--- src/rtl/bit_stuffer_if.sv ---
// Serial bitstream link between the packet serializer, the bit stuffer and the NRZI encoder.
// master = upstream serializer side, slave = bit stuffer side.
interface bit_stuffer_if;
    logic       bstr_in;
    logic [1:0] bstr_in_ready;
    logic       stall;
    logic       bstr_out;
    logic [1:0] bstr_out_ready;

    modport master (
        output bstr_in,
        output bstr_in_ready,
        input  stall,
        input  bstr_out,
        input  bstr_out_ready
    );

    modport slave (
        input  bstr_in,
        input  bstr_in_ready,
        output stall,
        output bstr_out,
        output bstr_out_ready
    );
endinterface

--- src/rtl/bit_stuffer.sv ---
// USB transmit bit stuffer: inserts a 0 after every STUFF_LEN consecutive 1s and stalls upstream meanwhile.
// Optional BSTUFF_COUNT_EN adds stuff_count, the number of stuffed bits in the current/last packet.
module bit_stuffer #(
    parameter int unsigned STUFF_LEN = 6
) (
    input  logic          clk,
    input  logic          rst_b,
    bit_stuffer_if.slave  bus
`ifdef BSTUFF_COUNT_EN
    ,
    output logic [3:0]    stuff_count
`endif
);

    typedef enum logic [1:0] {
        IDLE  = 2'b00,
        PASS  = 2'b01,
        STUFF = 2'b10
    } state_e;

    localparam logic [2:0] LAST_ONE = 3'(STUFF_LEN - 1);

    state_e     state_q;
    logic [2:0] ones_q;
    logic [1:0] ptype_q;
    logic       out_bit_q;
    logic [1:0] out_type_q;
    logic       stall_q;

    logic [2:0] ones_d;
    logic [2:0] ones_start_s;
    logic       in_valid_s;

    // Run-length arithmetic for the bit currently on the input.
    always_comb begin
        in_valid_s   = (bus.bstr_in_ready != 2'b00);
        ones_start_s = {2'b00, bus.bstr_in};
        if (bus.bstr_in) begin
            ones_d = ones_q + 3'd1;
        end else begin
            ones_d = 3'd0;
        end
    end

    // Stuffing FSM; every output is loaded here so nothing reaches the ports combinationally.
    always_ff @(posedge clk or negedge rst_b) begin
        if (!rst_b) begin
            state_q    <= IDLE;
            ones_q     <= 3'd0;
            ptype_q    <= 2'b00;
            out_bit_q  <= 1'b1;
            out_type_q <= 2'b00;
            stall_q    <= 1'b0;
        end else begin
            case (state_q)
                IDLE: begin
                    stall_q <= 1'b0;
                    if (in_valid_s) begin
                        state_q    <= PASS;
                        ptype_q    <= bus.bstr_in_ready;
                        out_bit_q  <= bus.bstr_in;
                        out_type_q <= bus.bstr_in_ready;
                        ones_q     <= ones_start_s;
                    end else begin
                        out_bit_q  <= 1'b1;
                        out_type_q <= 2'b00;
                        ones_q     <= 3'd0;
                    end
                end
                PASS: begin
                    if (!in_valid_s) begin
                        state_q    <= IDLE;
                        out_bit_q  <= 1'b1;
                        out_type_q <= 2'b00;
                        ones_q     <= 3'd0;
                        stall_q    <= 1'b0;
                    end else if (bus.bstr_in_ready != ptype_q) begin
                        // Type change without a gap is a new packet: the run restarts here.
                        ptype_q    <= bus.bstr_in_ready;
                        out_bit_q  <= bus.bstr_in;
                        out_type_q <= bus.bstr_in_ready;
                        ones_q     <= ones_start_s;
                        stall_q    <= 1'b0;
                    end else begin
                        out_bit_q  <= bus.bstr_in;
                        out_type_q <= ptype_q;
                        if (bus.bstr_in && (ones_q == LAST_ONE)) begin
                            state_q <= STUFF;
                            ones_q  <= 3'd0;
                            stall_q <= 1'b1;
                        end else begin
                            ones_q  <= ones_d;
                            stall_q <= 1'b0;
                        end
                    end
                end
                STUFF: begin
                    // Stuffed 0 keeps the old packet type even if upstream already went idle.
                    out_bit_q  <= 1'b0;
                    out_type_q <= ptype_q;
                    ones_q     <= 3'd0;
                    stall_q    <= 1'b0;
                    if (in_valid_s) begin
                        state_q <= PASS;
                    end else begin
                        state_q <= IDLE;
                    end
                end
                default: begin
                    state_q    <= IDLE;
                    ones_q     <= 3'd0;
                    ptype_q    <= 2'b00;
                    out_bit_q  <= 1'b1;
                    out_type_q <= 2'b00;
                    stall_q    <= 1'b0;
                end
            endcase
        end
    end

    assign bus.stall          = stall_q;
    assign bus.bstr_out       = out_bit_q;
    assign bus.bstr_out_ready = out_type_q;

`ifdef BSTUFF_COUNT_EN
    logic [3:0] stuff_cnt_q;
    logic       new_pkt_s;

    function automatic logic [3:0] sat_inc4(input logic [3:0] v);
        if (v == 4'd15) begin
            return 4'd15;
        end else begin
            return v + 4'd1;
        end
    endfunction

    // A packet starts on leaving IDLE or on a type change while passing bits.
    always_comb begin
        if (!in_valid_s) begin
            new_pkt_s = 1'b0;
        end else if (state_q == IDLE) begin
            new_pkt_s = 1'b1;
        end else if ((state_q == PASS) && (bus.bstr_in_ready != ptype_q)) begin
            new_pkt_s = 1'b1;
        end else begin
            new_pkt_s = 1'b0;
        end
    end

    // Per-packet stuffed-bit counter, saturating.
    always_ff @(posedge clk or negedge rst_b) begin
        if (!rst_b) begin
            stuff_cnt_q <= 4'd0;
        end else if (new_pkt_s) begin
            stuff_cnt_q <= 4'd0;
        end else if (state_q == STUFF) begin
            stuff_cnt_q <= sat_inc4(stuff_cnt_q);
        end else begin
            stuff_cnt_q <= stuff_cnt_q;
        end
    end

    assign stuff_count = stuff_cnt_q;
`endif

endmodule

--- src/flat_wrapper.sv ---
// flat-port wrapper written by rule: the top's interface ports become plain ports
module bit_stuffer_flat 
#(
    parameter int unsigned STUFF_LEN = 6
)
  (clk, rst_b, bus_bstr_in, bus_bstr_in_ready, bus_stall, bus_bstr_out, bus_bstr_out_ready);
  bit_stuffer_if bus_i ();
  input  logic clk;
  input  logic rst_b;
  input wire logic [$bits(bus_i.bstr_in)-1:0] bus_bstr_in;
  input wire logic [$bits(bus_i.bstr_in_ready)-1:0] bus_bstr_in_ready;
  output wire logic [$bits(bus_i.stall)-1:0] bus_stall;
  output wire logic [$bits(bus_i.bstr_out)-1:0] bus_bstr_out;
  output wire logic [$bits(bus_i.bstr_out_ready)-1:0] bus_bstr_out_ready;
  assign bus_i.bstr_in = bus_bstr_in;
  assign bus_i.bstr_in_ready = bus_bstr_in_ready;
  assign bus_stall = bus_i.stall;
  assign bus_bstr_out = bus_i.bstr_out;
  assign bus_bstr_out_ready = bus_i.bstr_out_ready;
  bit_stuffer #(.STUFF_LEN(STUFF_LEN)) u_core (.clk(clk), .rst_b(rst_b), .bus(bus_i));
endmodule
--- config.mk ---
export PLATFORM = asap7
export DESIGN_NAME = bit_stuffer_flat
export DESIGN_NICKNAME = d
export VERILOG_FILES = /design/src/rtl/bit_stuffer_if.sv /design/src/rtl/bit_stuffer.sv /design/src/flat_wrapper.sv
export SDC_FILE = /design/constraint.sdc
export NUM_CORES = 1
export LEC_CHECK = 0
export BUFFER_PORTS_ARGS = -buffer_cell BUFx4_ASAP7_75t_R
export CORE_MARGIN = 1
export CORE_UTILIZATION = 45
export CORNER = TC
export CTS_BUF_LIST = BUFx4_ASAP7_75t_R BUFx8_ASAP7_75t_R BUFx16f_ASAP7_75t_R
export CTS_CLUSTER_DIAMETER = 50
export DETAILED_ROUTE_END_ITERATION = 16
export GPL_ROUTABILITY_DRIVEN = 0
export PLACE_DENSITY = 0.77
export REMOVE_ABC_BUFFERS = 1
export SYNTH_ARGS = -nofsm -noshare
export SYNTH_HDL_FRONTEND = slang
export SYNTH_SLANG_ARGS = --single-unit
--- constraint.sdc ---
# times in ps, capacitances in fF
create_clock -name clk -period 220 [get_ports clk]
set_clock_uncertainty 5 [all_clocks]
set_input_delay 0 -clock clk [delete_from_list [all_inputs] [get_ports clk]]
set_output_delay 0 -clock clk [all_outputs]
set_load 1 [all_outputs]
--- asap7_excerpts/config.mk ---
# Some lines of asap7/config.mk
# A value set with ?= is a default, which the design's own settings replace.
export DONT_USE_CELLS          = *x1p*_ASAP7* *xp*_ASAP7*
export DONT_USE_CELLS          += SDF* ICG*
export IO_PLACER_H             ?= M4
export IO_PLACER_V             ?= M5
export PLACE_DENSITY ?= 0.60
export MIN_ROUTING_LAYER       ?= M2
export MIN_CLK_ROUTING_LAYER   ?= M4
export MAX_ROUTING_LAYER       ?= M7
--- asap7_excerpts/tech.lef ---
# Some lines of asap7/lef/asap7_tech_1x_201209.lef
LAYER M2
  TYPE ROUTING ;
  DIRECTION HORIZONTAL ;
  WIDTH 0.018 ;
  PITCH 0.045 0.036 ;
END M2
LAYER M3
  TYPE ROUTING ;
  DIRECTION VERTICAL ;
  PITCH 0.036 ;
  WIDTH 0.018 ;
END M3
LAYER M4
  TYPE ROUTING ;
  DIRECTION HORIZONTAL ;
  PITCH 0.048 ;
  WIDTH 0.024 ;
END M4
LAYER M5
  TYPE ROUTING ;
  DIRECTION VERTICAL ;
  PITCH 0.048 ;
  WIDTH 0.024 ;
END M5
LAYER M6
  TYPE ROUTING ;
  DIRECTION HORIZONTAL ;
  PITCH 0.064 ;
  WIDTH 0.032 ;
END M6
LAYER M7
  TYPE ROUTING ;
  DIRECTION VERTICAL ;
  PITCH 0.064 ;
  WIDTH 0.032 ;
  TYPE ROUTING ;
  DIRECTION VERTICAL ;
END M7
# Some lines of asap7/lef/asap7sc7p5t_28_R_1x_220121a.lef
SITE asap7sc7p5t
  CLASS CORE ;
  SIZE 0.054 BY 0.270 ;
END asap7sc7p5t
--- asap7_excerpts/setRC.tcl ---
# Some lines of asap7/setRC.tcl
# kohm/um and fF/um, for estimates until the routed wires are extracted.
set_layer_rc -layer M2 -resistance 4.62311E-02 -capacitance 1.84542E-01
set_layer_rc -layer M3 -resistance 3.63251E-02 -capacitance 1.53955E-01
set_layer_rc -layer M4 -resistance 2.03083E-02 -capacitance 1.89434E-01
set_layer_rc -layer M5 -resistance 1.93005E-02 -capacitance 1.71593E-01
set_layer_rc -layer M6 -resistance 1.18619E-02 -capacitance 1.76146E-01
set_layer_rc -layer M7 -resistance 1.25311E-02 -capacitance 1.47030E-01
set_wire_rc -signal -resistance 3.23151E-02 -capacitance 1.73323E-01
set_wire_rc -clock -resistance 5.13971E-02 -capacitance 1.44549E-01
--- asap7_excerpts/cells.lib ---
/* An excerpt, not the whole library; the values are those that the flow read. Cells: for some kinds
   of gate, the type with the most instances after synthesis of run 1. Some cells of the worst setup
   path after layout of run 1 are included. Some of that path's arcs have their delay table, in
   full. Further tables are examples, with their first few index points only. All files have the
   units and conditions of the first. Other cells, attributes and tables are omitted. */
/* asap7/lib/NLDM/asap7sc7p5t_AO_RVT_TT_nldm_211120.lib.gz */
library (asap7sc7p5t_AO_RVT_TT_nldm_211120) {
  delay_model : table_lookup;
  capacitive_load_unit (1,ff);
  leakage_power_unit : "1pW";
  time_unit : "1ps";
  voltage_unit : "1V";
  input_threshold_pct_fall : 50;
  input_threshold_pct_rise : 50;
  nom_temperature : 25;
  nom_voltage : 0.7;
  output_threshold_pct_fall : 50;
  output_threshold_pct_rise : 50;
  slew_lower_threshold_pct_fall : 10;
  slew_lower_threshold_pct_rise : 10;
  slew_upper_threshold_pct_fall : 90;
  slew_upper_threshold_pct_rise : 90;
  operating_conditions (PVT_0P7V_25C) {
    process : 1;
    temperature : 25;
    voltage : 0.7;
  }
  cell (AO21x1_ASAP7_75t_R) {
    area : 0.08748;
    leakage_power () {
      value : 121.333;
    }
    pin (Y) {
      direction : output;
      function : "(A1 * A2) + (B)";
    }
    pin (A1) {
      direction : input;
      capacitance : 0.556025;
    }
    pin (A2) {
      direction : input;
      capacitance : 0.57002;
    }
    pin (B) {
      direction : input;
      capacitance : 0.570737;
    }
  }
}
/* asap7/lib/NLDM/asap7sc7p5t_INVBUF_RVT_TT_nldm_220122.lib.gz */
library (asap7sc7p5t_INVBUF_RVT_TT_nldm_211120) {
  power_lut_template (power_template_7x7_x1) {
    variable_1 : input_transition_time;
    variable_2 : total_output_net_capacitance;
  }
  cell (INVx1_ASAP7_75t_R) {
    area : 0.04374;
    leakage_power () {
      value : 51.1588;
    }
    pin (Y) {
      direction : output;
      function : "!A";
      internal_power () {
        related_pin : "A";
        rise_power (power_template_7x7_x1) {
          index_1 ("5, 10, 20");
          index_2 ("0.72, 1.44");
          values ( \
            "0.121576, 0.124757", \
            "0.116237, 0.119238", \
            "0.114365, 0.116262" \
          );
        }
      }
    }
    pin (A) {
      direction : input;
      capacitance : 0.619928;
    }
  }
}
/* asap7/lib/NLDM/asap7sc7p5t_OA_RVT_TT_nldm_211120.lib.gz */
library (asap7sc7p5t_OA_RVT_TT_nldm_211120) {
  cell (OAI21x1_ASAP7_75t_R) {
    area : 0.11664;
    leakage_power () {
      value : 140.085;
    }
    pin (Y) {
      direction : output;
      function : "(!A1 * !A2) + (!B)";
    }
    pin (A1) {
      direction : input;
      capacitance : 1.1124;
    }
    pin (A2) {
      direction : input;
      capacitance : 0.952497;
    }
    pin (B) {
      direction : input;
      capacitance : 1.25069;
    }
  }
}
/* asap7/lib/NLDM/asap7sc7p5t_SEQ_RVT_TT_nldm_220123.lib */
library (asap7sc7p5t_SEQ_RVT_TT_nldm_220123) {
  lu_table_template (delay_template_7x7) {
    variable_1 : input_net_transition;
    variable_2 : total_output_net_capacitance;
  }
  power_lut_template (passive_power_template_7x1) {
    variable_1 : input_transition_time;
  }
  cell (DFFASRHQNx1_ASAP7_75t_R) {
    area : 0.37908;
    leakage_power () {
      value : 288.555;
    }
    pin (QN) {
      direction : output;
      function : "IQN";
      timing () {
        related_pin : "CLK";
        timing_sense : non_unate;
        timing_type : rising_edge;
        cell_rise (delay_template_7x7) {
          index_1 ("5, 10, 20, 40, 80, 160, 320");
          index_2 ("0.72, 1.44, 2.88, 5.76, 11.52, 23.04, 46.08");
          values ( \
            "51.286, 56.4726, 65.0016, 79.1087, 103.387, 149.391, 240.437", \
            "53.0107, 58.1956, 66.7304, 80.8384, 105.117, 151.12, 242.151", \
            "56.3661, 61.5683, 70.0939, 84.197, 108.496, 154.343, 245.679", \
            "61.9452, 67.1315, 75.668, 89.7751, 114.05, 160.054, 251.087", \
            "69.8395, 75.034, 83.5705, 97.6775, 121.97, 167.944, 259.157", \
            "80.5917, 85.7686, 94.3048, 108.414, 132.658, 178.637, 269.669", \
            "94.6007, 99.7828, 108.309, 122.414, 146.703, 192.672, 283.54" \
          );
        }
      }
    }
    pin (CLK) {
      direction : input;
      capacitance : 0.462899;
      internal_power () {
        when : "(!D * !RESETN * !SETN * !QN)";
        rise_power (passive_power_template_7x1) {
          index_1 ("5, 10, 20");
          values ( \
            "0.267014, 0.264108, 0.259228" \
          );
        }
      }
    }
    pin (D) {
      direction : input;
      capacitance : 0.561679;
    }
    pin (RESETN) {
      direction : input;
      capacitance : 0.73979;
    }
    pin (SETN) {
      direction : input;
      capacitance : 1.07945;
    }
    ff (IQN,IQNN) {
      clear : "!SETN";
      clocked_on : "CLK";
      next_state : "!D";
      preset : "!RESETN";
    }
  }
}
/* asap7/lib/NLDM/asap7sc7p5t_SIMPLE_RVT_TT_nldm_211120.lib.gz */
library (asap7sc7p5t_SIMPLE_RVT_TT_nldm_211120) {
  lu_table_template (delay_template_7x7_x1) {
    variable_1 : input_net_transition;
    variable_2 : total_output_net_capacitance;
  }
  cell (AND4x2_ASAP7_75t_R) {
    area : 0.11664;
    leakage_power () {
      value : 141.391;
    }
    pin (Y) {
      direction : output;
      function : "(A * B * C * D)";
    }
    pin (A) {
      direction : input;
      capacitance : 0.594102;
    }
    pin (B) {
      direction : input;
      capacitance : 0.551155;
    }
    pin (C) {
      direction : input;
      capacitance : 0.548683;
    }
    pin (D) {
      direction : input;
      capacitance : 0.565816;
    }
  }
  cell (AND5x2_ASAP7_75t_R) {
    area : 0.2916;
    pin (Y) {
      direction : output;
      function : "(A * B * C * D * E)";
      timing () {
        related_pin : "D";
        timing_sense : positive_unate;
        timing_type : combinational;
        cell_rise (delay_template_7x7_x1) {
          index_1 ("5, 10, 20, 40, 80, 160, 320");
          index_2 ("5.76, 11.52, 23.04, 46.08, 92.16, 184.32, 368.64");
          values ( \
            "49.2721, 62.3555, 86.14, 132.03, 223.256, 405.549, 769.932", \
            "50.6066, 63.732, 87.4916, 133.373, 224.606, 406.901, 771.284", \
            "52.8136, 65.9323, 89.7015, 135.605, 226.823, 409.111, 773.496", \
            "56.3704, 69.4962, 93.258, 139.163, 230.382, 412.673, 777.057", \
            "61.7423, 75.1035, 98.9918, 144.916, 236.151, 418.451, 782.827", \
            "69.3253, 82.8388, 106.963, 153.177, 244.538, 426.771, 791.127", \
            "78.6216, 92.6642, 116.874, 163.169, 254.756, 437.448, 801.614" \
          );
        }
      }
    }
    pin (A) {
      direction : input;
      capacitance : 0.997415;
    }
    pin (B) {
      direction : input;
      capacitance : 0.948971;
    }
    pin (C) {
      direction : input;
      capacitance : 0.977818;
    }
    pin (D) {
      direction : input;
      capacitance : 0.947618;
    }
    pin (E) {
      direction : input;
      capacitance : 0.934934;
    }
  }
}
# Word level (Yosys, flattened, before mapping)

Index checks and enable logic that the tools add are counted.
Widths: inputs -> output; s select.

Word-level logic and storage cells: 47
Memories: 0
RAM bits: 0
Latch bits: 0
ROM bits: 0
Register bits after elaboration: 11

Bitwise gates (word level): 1
Divide/modulo/power cells: 0
Equal/unequal tests: 8
Multiply operators: 0
Muxes and demuxes: 25
Reduce and logical (&&, ||, !) cells: 6
Shifts and indexed selects: 0
$lt $le $gt $ge: 0
Add/subtract/negate cells: 1

Operator list:

| operator            | number |
|---|---|
| $mux 2              | 9 |
| $pmux 2 s3          | 3 |
| $mux 3              | 4 |
| $mux 1              | 7 |
| $ne 3x3->1 const B  | 2 |
| $pmux 3 s2          | 1 |
| $reduce_and 3->1    | 2 |
| $ne 2x1->1 const B  | 2 |
| $add 3x1->3 const B | 1 |
| $eq 3x3->1 const B  | 1 |
| $eq 2x1->1 const B  | 1 |
| $eq 2x2->1 const B  | 1 |
| $logic_not 2->1     | 1 |
| $ne 2x2->1          | 1 |
| $pmux 1 s2          | 1 |
| $reduce_bool 2->1   | 1 |
| $reduce_or 2->1     | 1 |
| $logic_and 1x1->1   | 1 |
| $not 1->1           | 1 |

# Depth between registers and ports, before layout

Gate-level depths: netlist of run 1.

Depth after elaboration: 6
Gate-level depth with buffers: 5

# Least setup slack after synthesis of run 1

OpenSTA, ideal clock, no wires.

Kind: reg-to-reg
Start: register u_core.ptype_q[0]
End: register u_core.ones_q[2]
Stages on the path, launching flop included: 5
Setup slack: -0.5 ps
Period minus slack after synthesis: 220.5 ps
Arrival: 193.1 ps
Data required time: 192.6 ps
Path through: DFFASRHQNx1 -> XOR2x1 -> AND3x1 -> OR2x2 -> AND5x2

Cells in the longest elaborated chain, start to end: 4

Ends and longest elaborated chain:

| item                   | line              | source |
|---|---|---|
| start, declared        | bit_stuffer.sv:25 | `logic [1:0] ptype_q;` |
| start signal, assigned | bit_stuffer.sv:60 | `ptype_q <= bus.bstr_in_ready;` |
| start signal, assigned | bit_stuffer.sv:79 | `ptype_q <= bus.bstr_in_ready;` |
| $ne 2x2->1             | bit_stuffer.sv:77 | `end else if (bus.bstr_in_ready != ptype_q) begin` |
| $mux 3                 | bit_stuffer.sv:77 |  |
| $mux 3                 | bit_stuffer.sv:71 | `if (!in_valid_s) begin` |
| $pmux 3 s2             | bit_stuffer.sv:55 | `case (state_q)` |
| end signal, assigned   | bit_stuffer.sv:63 | `ones_q <= ones_start_s;` |
| end signal, assigned   | bit_stuffer.sv:82 | `ones_q <= ones_start_s;` |
| end signal, assigned   | bit_stuffer.sv:92 | `ones_q <= ones_d;` |
| end, declared          | bit_stuffer.sv:24 | `logic [2:0] ones_q;` |

Every way passes these cells.
A chain may end at the register's enable or synchronous reset.

# Final worst setup path of run 1

Same ends and word-level chain as after synthesis.

# The excerpt's cells in the synthesized netlist of run 1

Cells by type:

| cell type        | number | area of all instances (µm²) |
|---|---|---|
| INVx1            | 14     | 0.612 |
| DFFASRHQNx1      | 11     | 4.170 |
| AND4x2           | 4      | 0.467 |
| OAI21x1          | 3      | 0.350 |
| AO21x1           | 3      | 0.262 |
| AND5x2           | 1      | 0.292 |
| other types (15) | 21     | 2.377 |
| all cells        | 57     | 8.529 |

# Slew, load and delay along the final worst setup path of run 1

With extracted wires. A load is pins plus wire; the timer also models wire resistance, so a delay can differ from the table's value at that load.

Kind: reg-to-reg
Clock arrival at the launching flip-flop: 47.2 ps

Arcs:

| cell type   | pins      | edge in and out | wire delay to the input (ps) | input transition (ps) | fanout | output load (fF) | cell delay (ps) |
|---|---|---|---|---|---|---|---|
| DFFASRHQNx1 | CLK -> QN | rise -> rise    | 0.0                          | 14.8                  | 3      | 3.09             | 69.3 |
| XOR2x1      | A -> Y    | rise -> rise    | 0.2                          | 41.5                  | 2      | 2.01             | 32.3 |
| AND3x1      | C -> Y    | rise -> rise    | 0.1                          | 29.1                  | 1      | 0.54             | 26.4 |
| OR2x2       | B -> Y    | rise -> rise    | 0.0                          | 11.3                  | 4      | 3.01             | 23.7 |
| AND5x2      | D -> Y    | rise -> rise    | 0.2                          | 17.9                  | 1      | 0.68             | 40.8 |

Arrival: 240.2 ps
Data required time: 244.8 ps
Setup slack: 4.5 ps

==> results.py, run 1 <==
metrics = {
    "setup_path": {
        "worstSetupPathType": "register to register",
        "cp.arrival_ps": 240,
        "cp_slowest_cell": "DFFASRHQNx1",
        "cp_max_fo": 4,
        "crit_family": "simple AND/OR/NAND/NOR gates",
        "path_cells": "XOR2x1, AND3x1, OR2x2, AND5x2",
        "r2r-start": "u_core.ptype_q[0]",
        "crit_required_ps": 245,
        "endpoint_kind": "register",
        "cp.depth": 4,
        "cpPeakStageDelay_ps": 69,
        "reg2reg_depth": 4,
        "cp_num_buf_inv": 0,
        "crit_path_start": "u_core.ptype_q[0]",
        "crit_path_start_kind": "register",
    },
    "cts": {
        "clockBufferDepth": 2,
        "cts_buffers": 3,
        "cts.sinks": 11,
        "root_buffer": "BUFx4",
        "htreeDepth": 1,
        "clk_pin_slew_ps": 15,
        "cts_tree": "built",
        "clk_latency_ps": 47,
    },
    "route": {
        "final_antenna_net_count": 0,
        "drt_pass1_iterations": 3,
        "initialDrtViolationCount": 10,
        "vias_per_cell": 5.297,
        "routed_wl_um": 145,
        "drc": 0,
        "vias": 625,
        "wl_per_cell_um": 1.229,
    },
    "global_routing": {
        "grt_first_pass_wirelength_um": 249,
        "grt_pass1_vias": 562,
        "grt_overflow_total": 0,
        "grt_max_degree": 12,
        "grt.total_usage_pct": 4.968,
    },
    "yosys": {
        "synthDistinctLibCells": 21,
        "ys_warn_count": 1,
        "ys_ff_latch": 11,
        "syn_avg_cell_area_um2": 0.1496,
        "synth_cells": 57,
        "ys_seq_area_share_pct": 48.89,
        "synthesis.area_um2": 8.529,
    },
    "power": {
        "switchingPower_uw": 32.18,
        "pwr-share-seq_pct": 38.7,
        "p_leak_uw": 0.007731,
        "vdd_drop_max_mv": 2.673,
        "pwr-share-clk_pct": 41.7,
        "power_frac_comb_pct": 19.6,
        "switching_share_pct": 26.35,
        "p_int_uw": 89.95,
        "power_density_nw_per_um2": 10430,
    },
    "sta": {
        "max_slew_margin_pct": 79.39,
        "finalCriticalPeriod_ps": 215.5,
        "final.period_utilization_pct": 97.94,
        "hold_viol_final": 1,
        "finalSetupTns_ps": 0,
        "max_freq_mhz": 4641,
        "grt_setup_unrepaired": "false",
        "hold_ws_ps": -0.1763,
        "layout_setup_ws_ps": 4.532,
        "tightest_slew_ps": 65.94,
        "setup_viol": 0,
        "drv_slew": 0,
    },
    "cells_and_area": {
        "mostFrequentLayoutCell": "INVx1",
        "mostFrequentLayoutCells": "14 x INVx1, 12 x BUFx4, 11 x DFFASRHQNx1, 11 x TIEHIx1, 7 x BUFx2",
        "diodes": 0,
        "layout.cells.non_filler": 118,
        "num-nets-final": 94,
        "area_growth_syn_to_layout_pct": 37.27,
        "final_layout_size_suffix_gt1_share_pct": 40.91,
    },
    "worst_hold_path": {
        "min_path_type": "input pin to async pin",
    },
    "placement": {
        "pre_cts_slack_ps": 4.071,
        "dp.final_hpwl_um": 108.7,
        "port_buffers": 8,
        "place_inst": 106,
    },
    "status": {
        "violations": "negative hold slack",
        "status": "finished with violations",
    },
    "run": {
        "maxCapViolations": 0,
    },
    "floorplan": {
        "die_area_um2": 40.36,
        "die_x_um": 6.353,
        "num_rows": 15,
        "start_util_pct": 48.75,
        "core_region_area_um2": 17.50,
        "io_pins": 9,
        "fp.dieH_um": 6.353,
    },
}
-- power by group through the flow --
stage	Clock, µW	Combinational (µW)	Sequential [µW]
after floorplan	0	12.8	48.5
after global placement	0	20.9	48.2
after detailed placement	0	21.2	48.2
after CTS	51.5	23.2	47.3
after global routing	53.6	25.1	47.5
final	50.9	23.9	47.3
-- state kept, by name, indices dropped and copies added (netlist names) --
register,count
u_core.bus.stall,1
u_core.ptype_q,2
u_core.bus.bstr_out_ready,2
u_core.bus.bstr_out,1
u_core.state_q,2
u_core.ones_q,3
-- synthesized netlist by cell type --
master	instances	area share, %
BUFx2	1	0.85
TIEHIx1	1	0.51
INVx1	14	7.2
AOI21x1	1	1.4
AND4x2	4	5.5
AO21x1	3	3.1
BUFx6f	1	1.7
OA21x2	2	2.4
OA211x2	2	2.7
DFFASRHQNx1	11	49
OR4x1	1	1.2
NAND2x1	2	2.1
AND3x1	3	3.1
NAND3x1	1	1.9
XOR2x2	2	3.8
OA222x2	1	2.1
XOR2x1	1	2.1
AND5x2	1	3.4
OR2x2	1	1.0
AND4x1	1	1.2
OAI21x1	3	4.1
-- tightest hold or removal path, cell delays in order --
cell   delay, ps
BUFx2         13
BUFx2         15
BUFx4         21
BUFx2         33
-- path summary, 6_finish.rpt --
check	end	slack (ps)
hold / removal	u_core.ptype_q[0]	-0.2
max in group asynchronous	u_core.bus.bstr_out	174
setup / recovery	u_core.ones_q[2]	5
min in group clk	u_core.ones_q[2]	2
setup reg to reg	u_core.ones_q[2]	5
hold reg to reg	u_core.bus.bstr_out	75
-- through the flow --
| stage | utilization (%) | power, µW | cell area, µm² |
|---|---|---|---|
| 5_1_grt | 66.92 | 126.1 | 11.71 |
| 2_1_floorplan | - | 61.32 | 8.748 |
| 6_report | 66.92 | 122.1 | 11.71 |
| 4_1_cts | 66.42 | 122.0 | 11.62 |
| 3_3_place_gp | 61.17 | 69.02 | 10.70 |
| 3_5_place_dp | 61.17 | 69.38 | 10.70 |
-- layer usage --
metal | global-route usage, % | vias up | wire, µm
M7 | 0 | - | 0
M6 | 0 | 0 | 0
M5 | 2.740 | 0 | 7
M4 | 2.371 | 10 | 13
M3 | 10.09 | 32 | 81
M2 | 9.202 | 345 | 43
M1 | - | 238 | -
-- layout make-up --
type / instances / area [µm²]
Tie cell: 11 / 0.4811
Tap cell: 30 / 0.8748
Timing Repair Buffer: 19 / 1.677
Multi-Input combinational cell: 29 / 3.485
Fill cell: 87 / 5.788
Sequential cell: 11 / 4.170
Inverter: 14 / 0.6124
Clock buffer: 4 / 0.4082
-- cells by family after synthesis --
family,after synthesis,share of synthesized area (%)
buffers and inverters,16,9.744
and+or+nand+nor,14,19.32
AOI/OAI and AO/OA,12,15.73
DFF,11,48.89
xor gates and xnor gates,3,5.812
other,1,0.5128
-- timing repair --
action | 4_1_cts | 5_1_grt
resized for setup | 0 | 0
setup endpoints to repair | 0 | 1
hold endpoints to repair | 19 | 0
setup buffers | 0 | 1
hold buffers | 7 | 0
No activity file was read; power rests on OpenSTA's default activity.
==> run 2, diff against run 1 <==
--- a/config.mk
+++ b/config.mk
@@ -13,8 +13,8 @@
 export CTS_CLUSTER_DIAMETER = 50
 export DETAILED_ROUTE_END_ITERATION = 16
 export GPL_ROUTABILITY_DRIVEN = 0
+export MAX_ROUTING_LAYER = M5
 export PLACE_DENSITY = 0.77
-export REMOVE_ABC_BUFFERS = 1
 export SYNTH_ARGS = -nofsm -noshare
 export SYNTH_HDL_FRONTEND = slang
 export SYNTH_SLANG_ARGS = --single-unit
==> results.py, run 2 (synthesis results as in run 1) <==
metrics = {
    "cells_and_area": {
        "postLayoutCellArea_um2": 11.85,
        "mostFrequentLayoutCells": "14 x INVx1, 12 x BUFx4, 11 x DFFASRHQNx1, 11 x TIEHIx1, 9 x BUFx2",
        "area_growth_syn_to_layout_pct": 38.98,
        "largest-register": "u_core.ones_q",
        "num-nets-final": 96,
        "mostFrequentLayoutCell": "INVx1",
        "diodes": 0,
        "post-route-util_pct": 67.75,
        "final_layout_size_suffix_gt1_share_pct": 42.22,
        "largest_reg_flops": 3,
    },
    "sta": {
        "drv_slew": 0,
        "max_slew_margin_pct": 84.29,
        "max_freq_mhz": 4692,
        "hold_viol_final": 0,
        "finalSetupTns_ps": 0,
        "setup_viol": 0,
        "final.period_utilization_pct": 96.88,
        "grt_setup_unrepaired": "false",
        "tightest_slew_ps": 50.26,
        "layout_setup_ws_ps": 6.873,
        "finalCriticalPeriod_ps": 213.1,
    },
    "global_routing": {
        "grt_max_degree": 12,
        "grt_first_pass_wirelength_um": 251,
        "grt_pass1_vias": 609,
        "grt_overflow_total": 0,
        "grt.total_usage_pct": 6.413,
    },
    "cts": {
        "cts_tree": "built",
        "cts_resized": 0,
        "root_buffer": "BUFx4",
        "clk_latency_ps": 48,
        "htreeDepth": 1,
        "hold_buffers": 9,
        "cts_buffers": 3,
        "cts.sinks": 11,
        "clk_pin_slew_ps": 16,
        "cts_setup_buffers": 0,
        "clockBufferDepth": 2,
    },
    "route": {
        "vias": 614,
        "wl_per_cell_um": 1.125,
        "drt_pass1_iterations": 2,
        "drc": 0,
        "m4WireLength_um": 11,
        "vias_per_cell": 5.117,
        "routed_wl_um": 135,
        "wl_m2_um": 52,
        "initialDrtViolationCount": 12,
        "final_antenna_net_count": 0,
        "route.m3.wl_um": 65,
    },
    "floorplan": {
        "fp.dieH_um": 6.353,
        "core_region_area_um2": 17.50,
        "io_pins": 9,
        "num_rows": 15,
        "start_util_pct": 48.75,
        "die_area_um2": 40.36,
        "die_x_um": 6.353,
    },
    "placement": {
        "place_area_um2": 10.79,
        "port_buffers": 8,
        "pre_cts_slack_ps": 5.371,
        "dp.final_hpwl_um": 101.6,
    },
    "setup_path": {
        "worstSetupPathType": "register to register",
        "cp.arrival_ps": 240,
        "crit_path_start_kind": "register",
        "crit_path_start": "u_core.ptype_q[0]",
        "crit_required_ps": 247,
        "endpoint_kind": "register",
        "r2r-start": "u_core.ptype_q[0]",
        "cp_max_fo": 4,
    },
    "run": {
        "maxCapViolations": 0,
    },
    "power": {
        "power_density_nw_per_um2": 10350,
        "p_int_uw": 89.95,
        "pwr-share-clk_pct": 42.2,
        "pwr-share-seq_pct": 38.5,
        "power_frac_comb_pct": 19.3,
        "switchingPower_uw": 32.78,
        "p_leak_uw": 0.007965,
        "switching_share_pct": 26.71,
        "vdd_drop_max_mv": 3.824,
    },
    "worst_hold_path": {
        "min_from": "bus_bstr_in_ready[0]",
        "min_path_type": "input pin to register",
    },
    "status": {
        "status": "complete, no violations",
    },
}
-- run 2: final cells by class --
class                      instances  area, µm²
fill                              95      5.642
sequential                        11      4.170
multi-input combinational         29      3.485
timing repair buffer              21      1.823
tap                               30     0.8748
inverter                          14     0.6124
tie                               11     0.4811
clock buffer                       4     0.4082
-- run 2: path summary, 6_finish.rpt --
kind                            cells past startpoint  slack (ps)                  end
max in group asynchronous                           5         160  u_core.bus.bstr_out
worst max-delay path                                4           7     u_core.ones_q[2]
worst max register to register                      4           7     u_core.ones_q[2]
worst min register to register                      2          75  u_core.bus.bstr_out
min in group asynchronous                           5          15     u_core.ones_q[2]
worst min-delay path                                4           4    u_core.ptype_q[1]
-- run 2: critical path: stages, from the launching register on --
cell and delay [ps]:
DFFASRHQNx1 70, XOR2x1 32, AND3x1 26, OR2x2 24, AND5x2 41
-- run 2: power by group through the flow --
stage               clock network (µW)  logic [µW]  registers (µW)
floorplan                            0        14.1            48.5
global placement                     0        20.9            48.2
detailed placement                   0        20.9            48.3
CTS                               52.8        23.6            47.3
global route                      54.2        25.1            47.5
finish                            51.8        23.7            47.3
-- run 2: per-layer routing --
metal | vias to the layer above | share of wire (%) | GRT usage, %
M1 | 243 | - | -
M5 | 0 | 3.7 | 2.213
M2 | 315 | 39 | 9.821
M6 | 0 | 0 | -
M3 | 45 | 48 | 9.930
M4 | 11 | 8.1 | 2.165
M7 | - | 0 | -
-- run 2: metrics by stage --
stage / total power [µW] / hold WS [ps] / instances
global placement: 69.07 / -0.6550 / 107
finish: 122.7 / 3.619 / 120
CTS: 123.6 / 1.576 / 120
global route: 126.7 / 4.182 / 120
detailed placement: 69.20 / -0.7926 / 107
floorplan: 62.56 / -31.67 / 67
==> run 3, diff against run 2 <==
==> constraint.sdc (replaced) <==
# times in ps, capacitances in fF
create_clock -name clk -period 220 [get_ports clk]
set_clock_uncertainty 5 [all_clocks]
set_input_delay 22 -clock clk [delete_from_list [all_inputs] [get_ports clk]]
set_output_delay 22 -clock clk [all_outputs]
set_load 5 [all_outputs]
==> results.py, run 3 (synthesis results as in run 1) <==
metrics = {
    "status": {
        "status": "complete, no violations",
    },
    "setup_path": {
        "cp_num_buf_inv": 0,
        "cpPeakStageDelay_ps": 69,
        "r2r_slack_ps": 7,
        "endpoint_kind": "register",
        "crit_required_ps": 247,
        "cp_slowest_cell": "DFFASRHQNx1",
        "path_cells": "XOR2x1, AND3x1, OR2x2, AND5x2",
        "crit_family": "simple AND/OR/NAND/NOR gates",
        "crit_path_start_kind": "register",
        "cp_max_fo": 4,
        "worstSetupPathType": "register to register",
        "cp.arrival_ps": 240,
    },
    "route": {
        "initialDrtViolationCount": 5,
        "drc": 0,
        "vias": 594,
        "drt_pass1_iterations": 2,
        "vias_per_cell": 5.257,
        "wl_per_cell_um": 1.133,
        "routed_wl_um": 128,
        "final_antenna_net_count": 0,
    },
    "global_routing": {
        "grt_max_degree": 12,
        "grt_overflow_total": 0,
        "use_m2_pct": 9.821,
        "grt_use_m3_pct": 9.226,
        "busiest_layer": "M2",
        "grtUsagem4_pct": 2.268,
        "grt_pass1_vias": 579,
        "grt.total_usage_pct": 6.249,
        "grt_first_pass_wirelength_um": 242,
    },
    "sta": {
        "grt_setup_unrepaired": "false",
        "max_freq_mhz": 4701,
        "finalSetupTns_ps": 0,
        "hold_viol_final": 0,
        "tightest_slew_ps": 50.33,
        "finalCriticalPeriod_ps": 212.7,
        "final.period_utilization_pct": 96.70,
        "drv_slew": 0,
        "max_slew_margin_pct": 84.27,
        "setup_viol": 0,
        "layout_setup_ws_ps": 7.265,
    },
    "cells_and_area": {
        "diodes": 0,
        "area_growth_syn_to_layout_pct": 33.00,
        "mostFrequentLayoutCells": "14 x INVx1, 12 x BUFx4, 11 x DFFASRHQNx1, 11 x TIEHIx1",
        "largest_reg_flops": 3,
        "largest-register": "u_core.ones_q",
        "mostFrequentLayoutCell": "INVx1",
        "layout.cells.non_filler": 113,
        "num-nets-final": 89,
        "final_layout_size_suffix_gt1_share_pct": 37.35,
        "post-route-util_pct": 64.83,
    },
    "floorplan": {
        "core_region_area_um2": 17.50,
        "die_area_um2": 40.36,
        "fp.dieH_um": 6.353,
        "io_pins": 9,
        "die_x_um": 6.353,
        "start_util_pct": 48.75,
        "num_rows": 15,
    },
    "power": {
        "p_total_uw": 122.1,
        "vdd_drop_max_mv": 3.837,
        "p_leak_uw": 0.007487,
        "power_density_nw_per_um2": 10760,
    },
    "cts": {
        "htreeDepth": 1,
        "clk_pin_slew_ps": 16,
        "clk_latency_ps": 48,
        "cts_setup_buffers": 0,
        "cts_resized": 0,
        "hold_buffers": 2,
        "cts_tree": "built",
        "cts_buffers": 3,
        "root_buffer": "BUFx4",
        "clockBufferDepth": 2,
        "cts.sinks": 11,
    },
    "worst_hold_path": {
        "min_path_type": "input pin to register",
    },
    "run": {
        "maxCapViolations": 0,
    },
    "placement": {
        "place_inst": 107,
        "pre_cts_slack_ps": 5.371,
        "port_buffers": 8,
        "dp.final_hpwl_um": 101.6,
    },
}
run 3: metal layers:
layer / wire length [µm] / up-vias
M1: - / 229
M2: 49 / 317
M3: 62 / 39
M4: 11 / 9
M5: 4 / 0
M6: 0 / 0
M7: 0 / -
run 3: power breakdown:
group | internal, µW | switching (µW)
clock | 32.4 | 19.3
sequential | 45.1 | 2.17
combinational | 10.9 | 12.1
total | 88.4 | 33.6
run 3: per-stage QoR:
| stage | area [µm²] | hold slack [ps] |
|---|---|---|
| after floorplan | 8.967 | -9.668 |
| after global placement | 10.79 | 21.35 |
| after detailed placement | 10.79 | 21.21 |
| after CTS | 11.34 | 2.874 |
| after global routing | 11.34 | 3.580 |
| final | 11.34 | 3.761 |
run 3: path summary, 6_finish.rpt:
path,startpoint,endpoint,cells after the start
min in group asynchronous,rst_b,u_core.ones_q[2],3
min reg2reg,u_core.state_q[0],u_core.bus.bstr_out,2
max in group asynchronous,rst_b,u_core.bus.bstr_out,3
max,u_core.ptype_q[0],u_core.ones_q[2],4
min,bus_bstr_in_ready[1],u_core.bus.bstr_out_ready[1],2
max reg2reg,u_core.ptype_q[0],u_core.ones_q[2],4
run 3: area by class of cell:
cell class	instances	area, µm²
inverters	14	0.6124
well taps	30	0.8748
fillers	95	6.153
repair buffers	14	1.312
multi-input cells	29	3.485
flip-flops and latches	11	4.170
clock buffers	4	0.4082
tie cells	11	0.4811
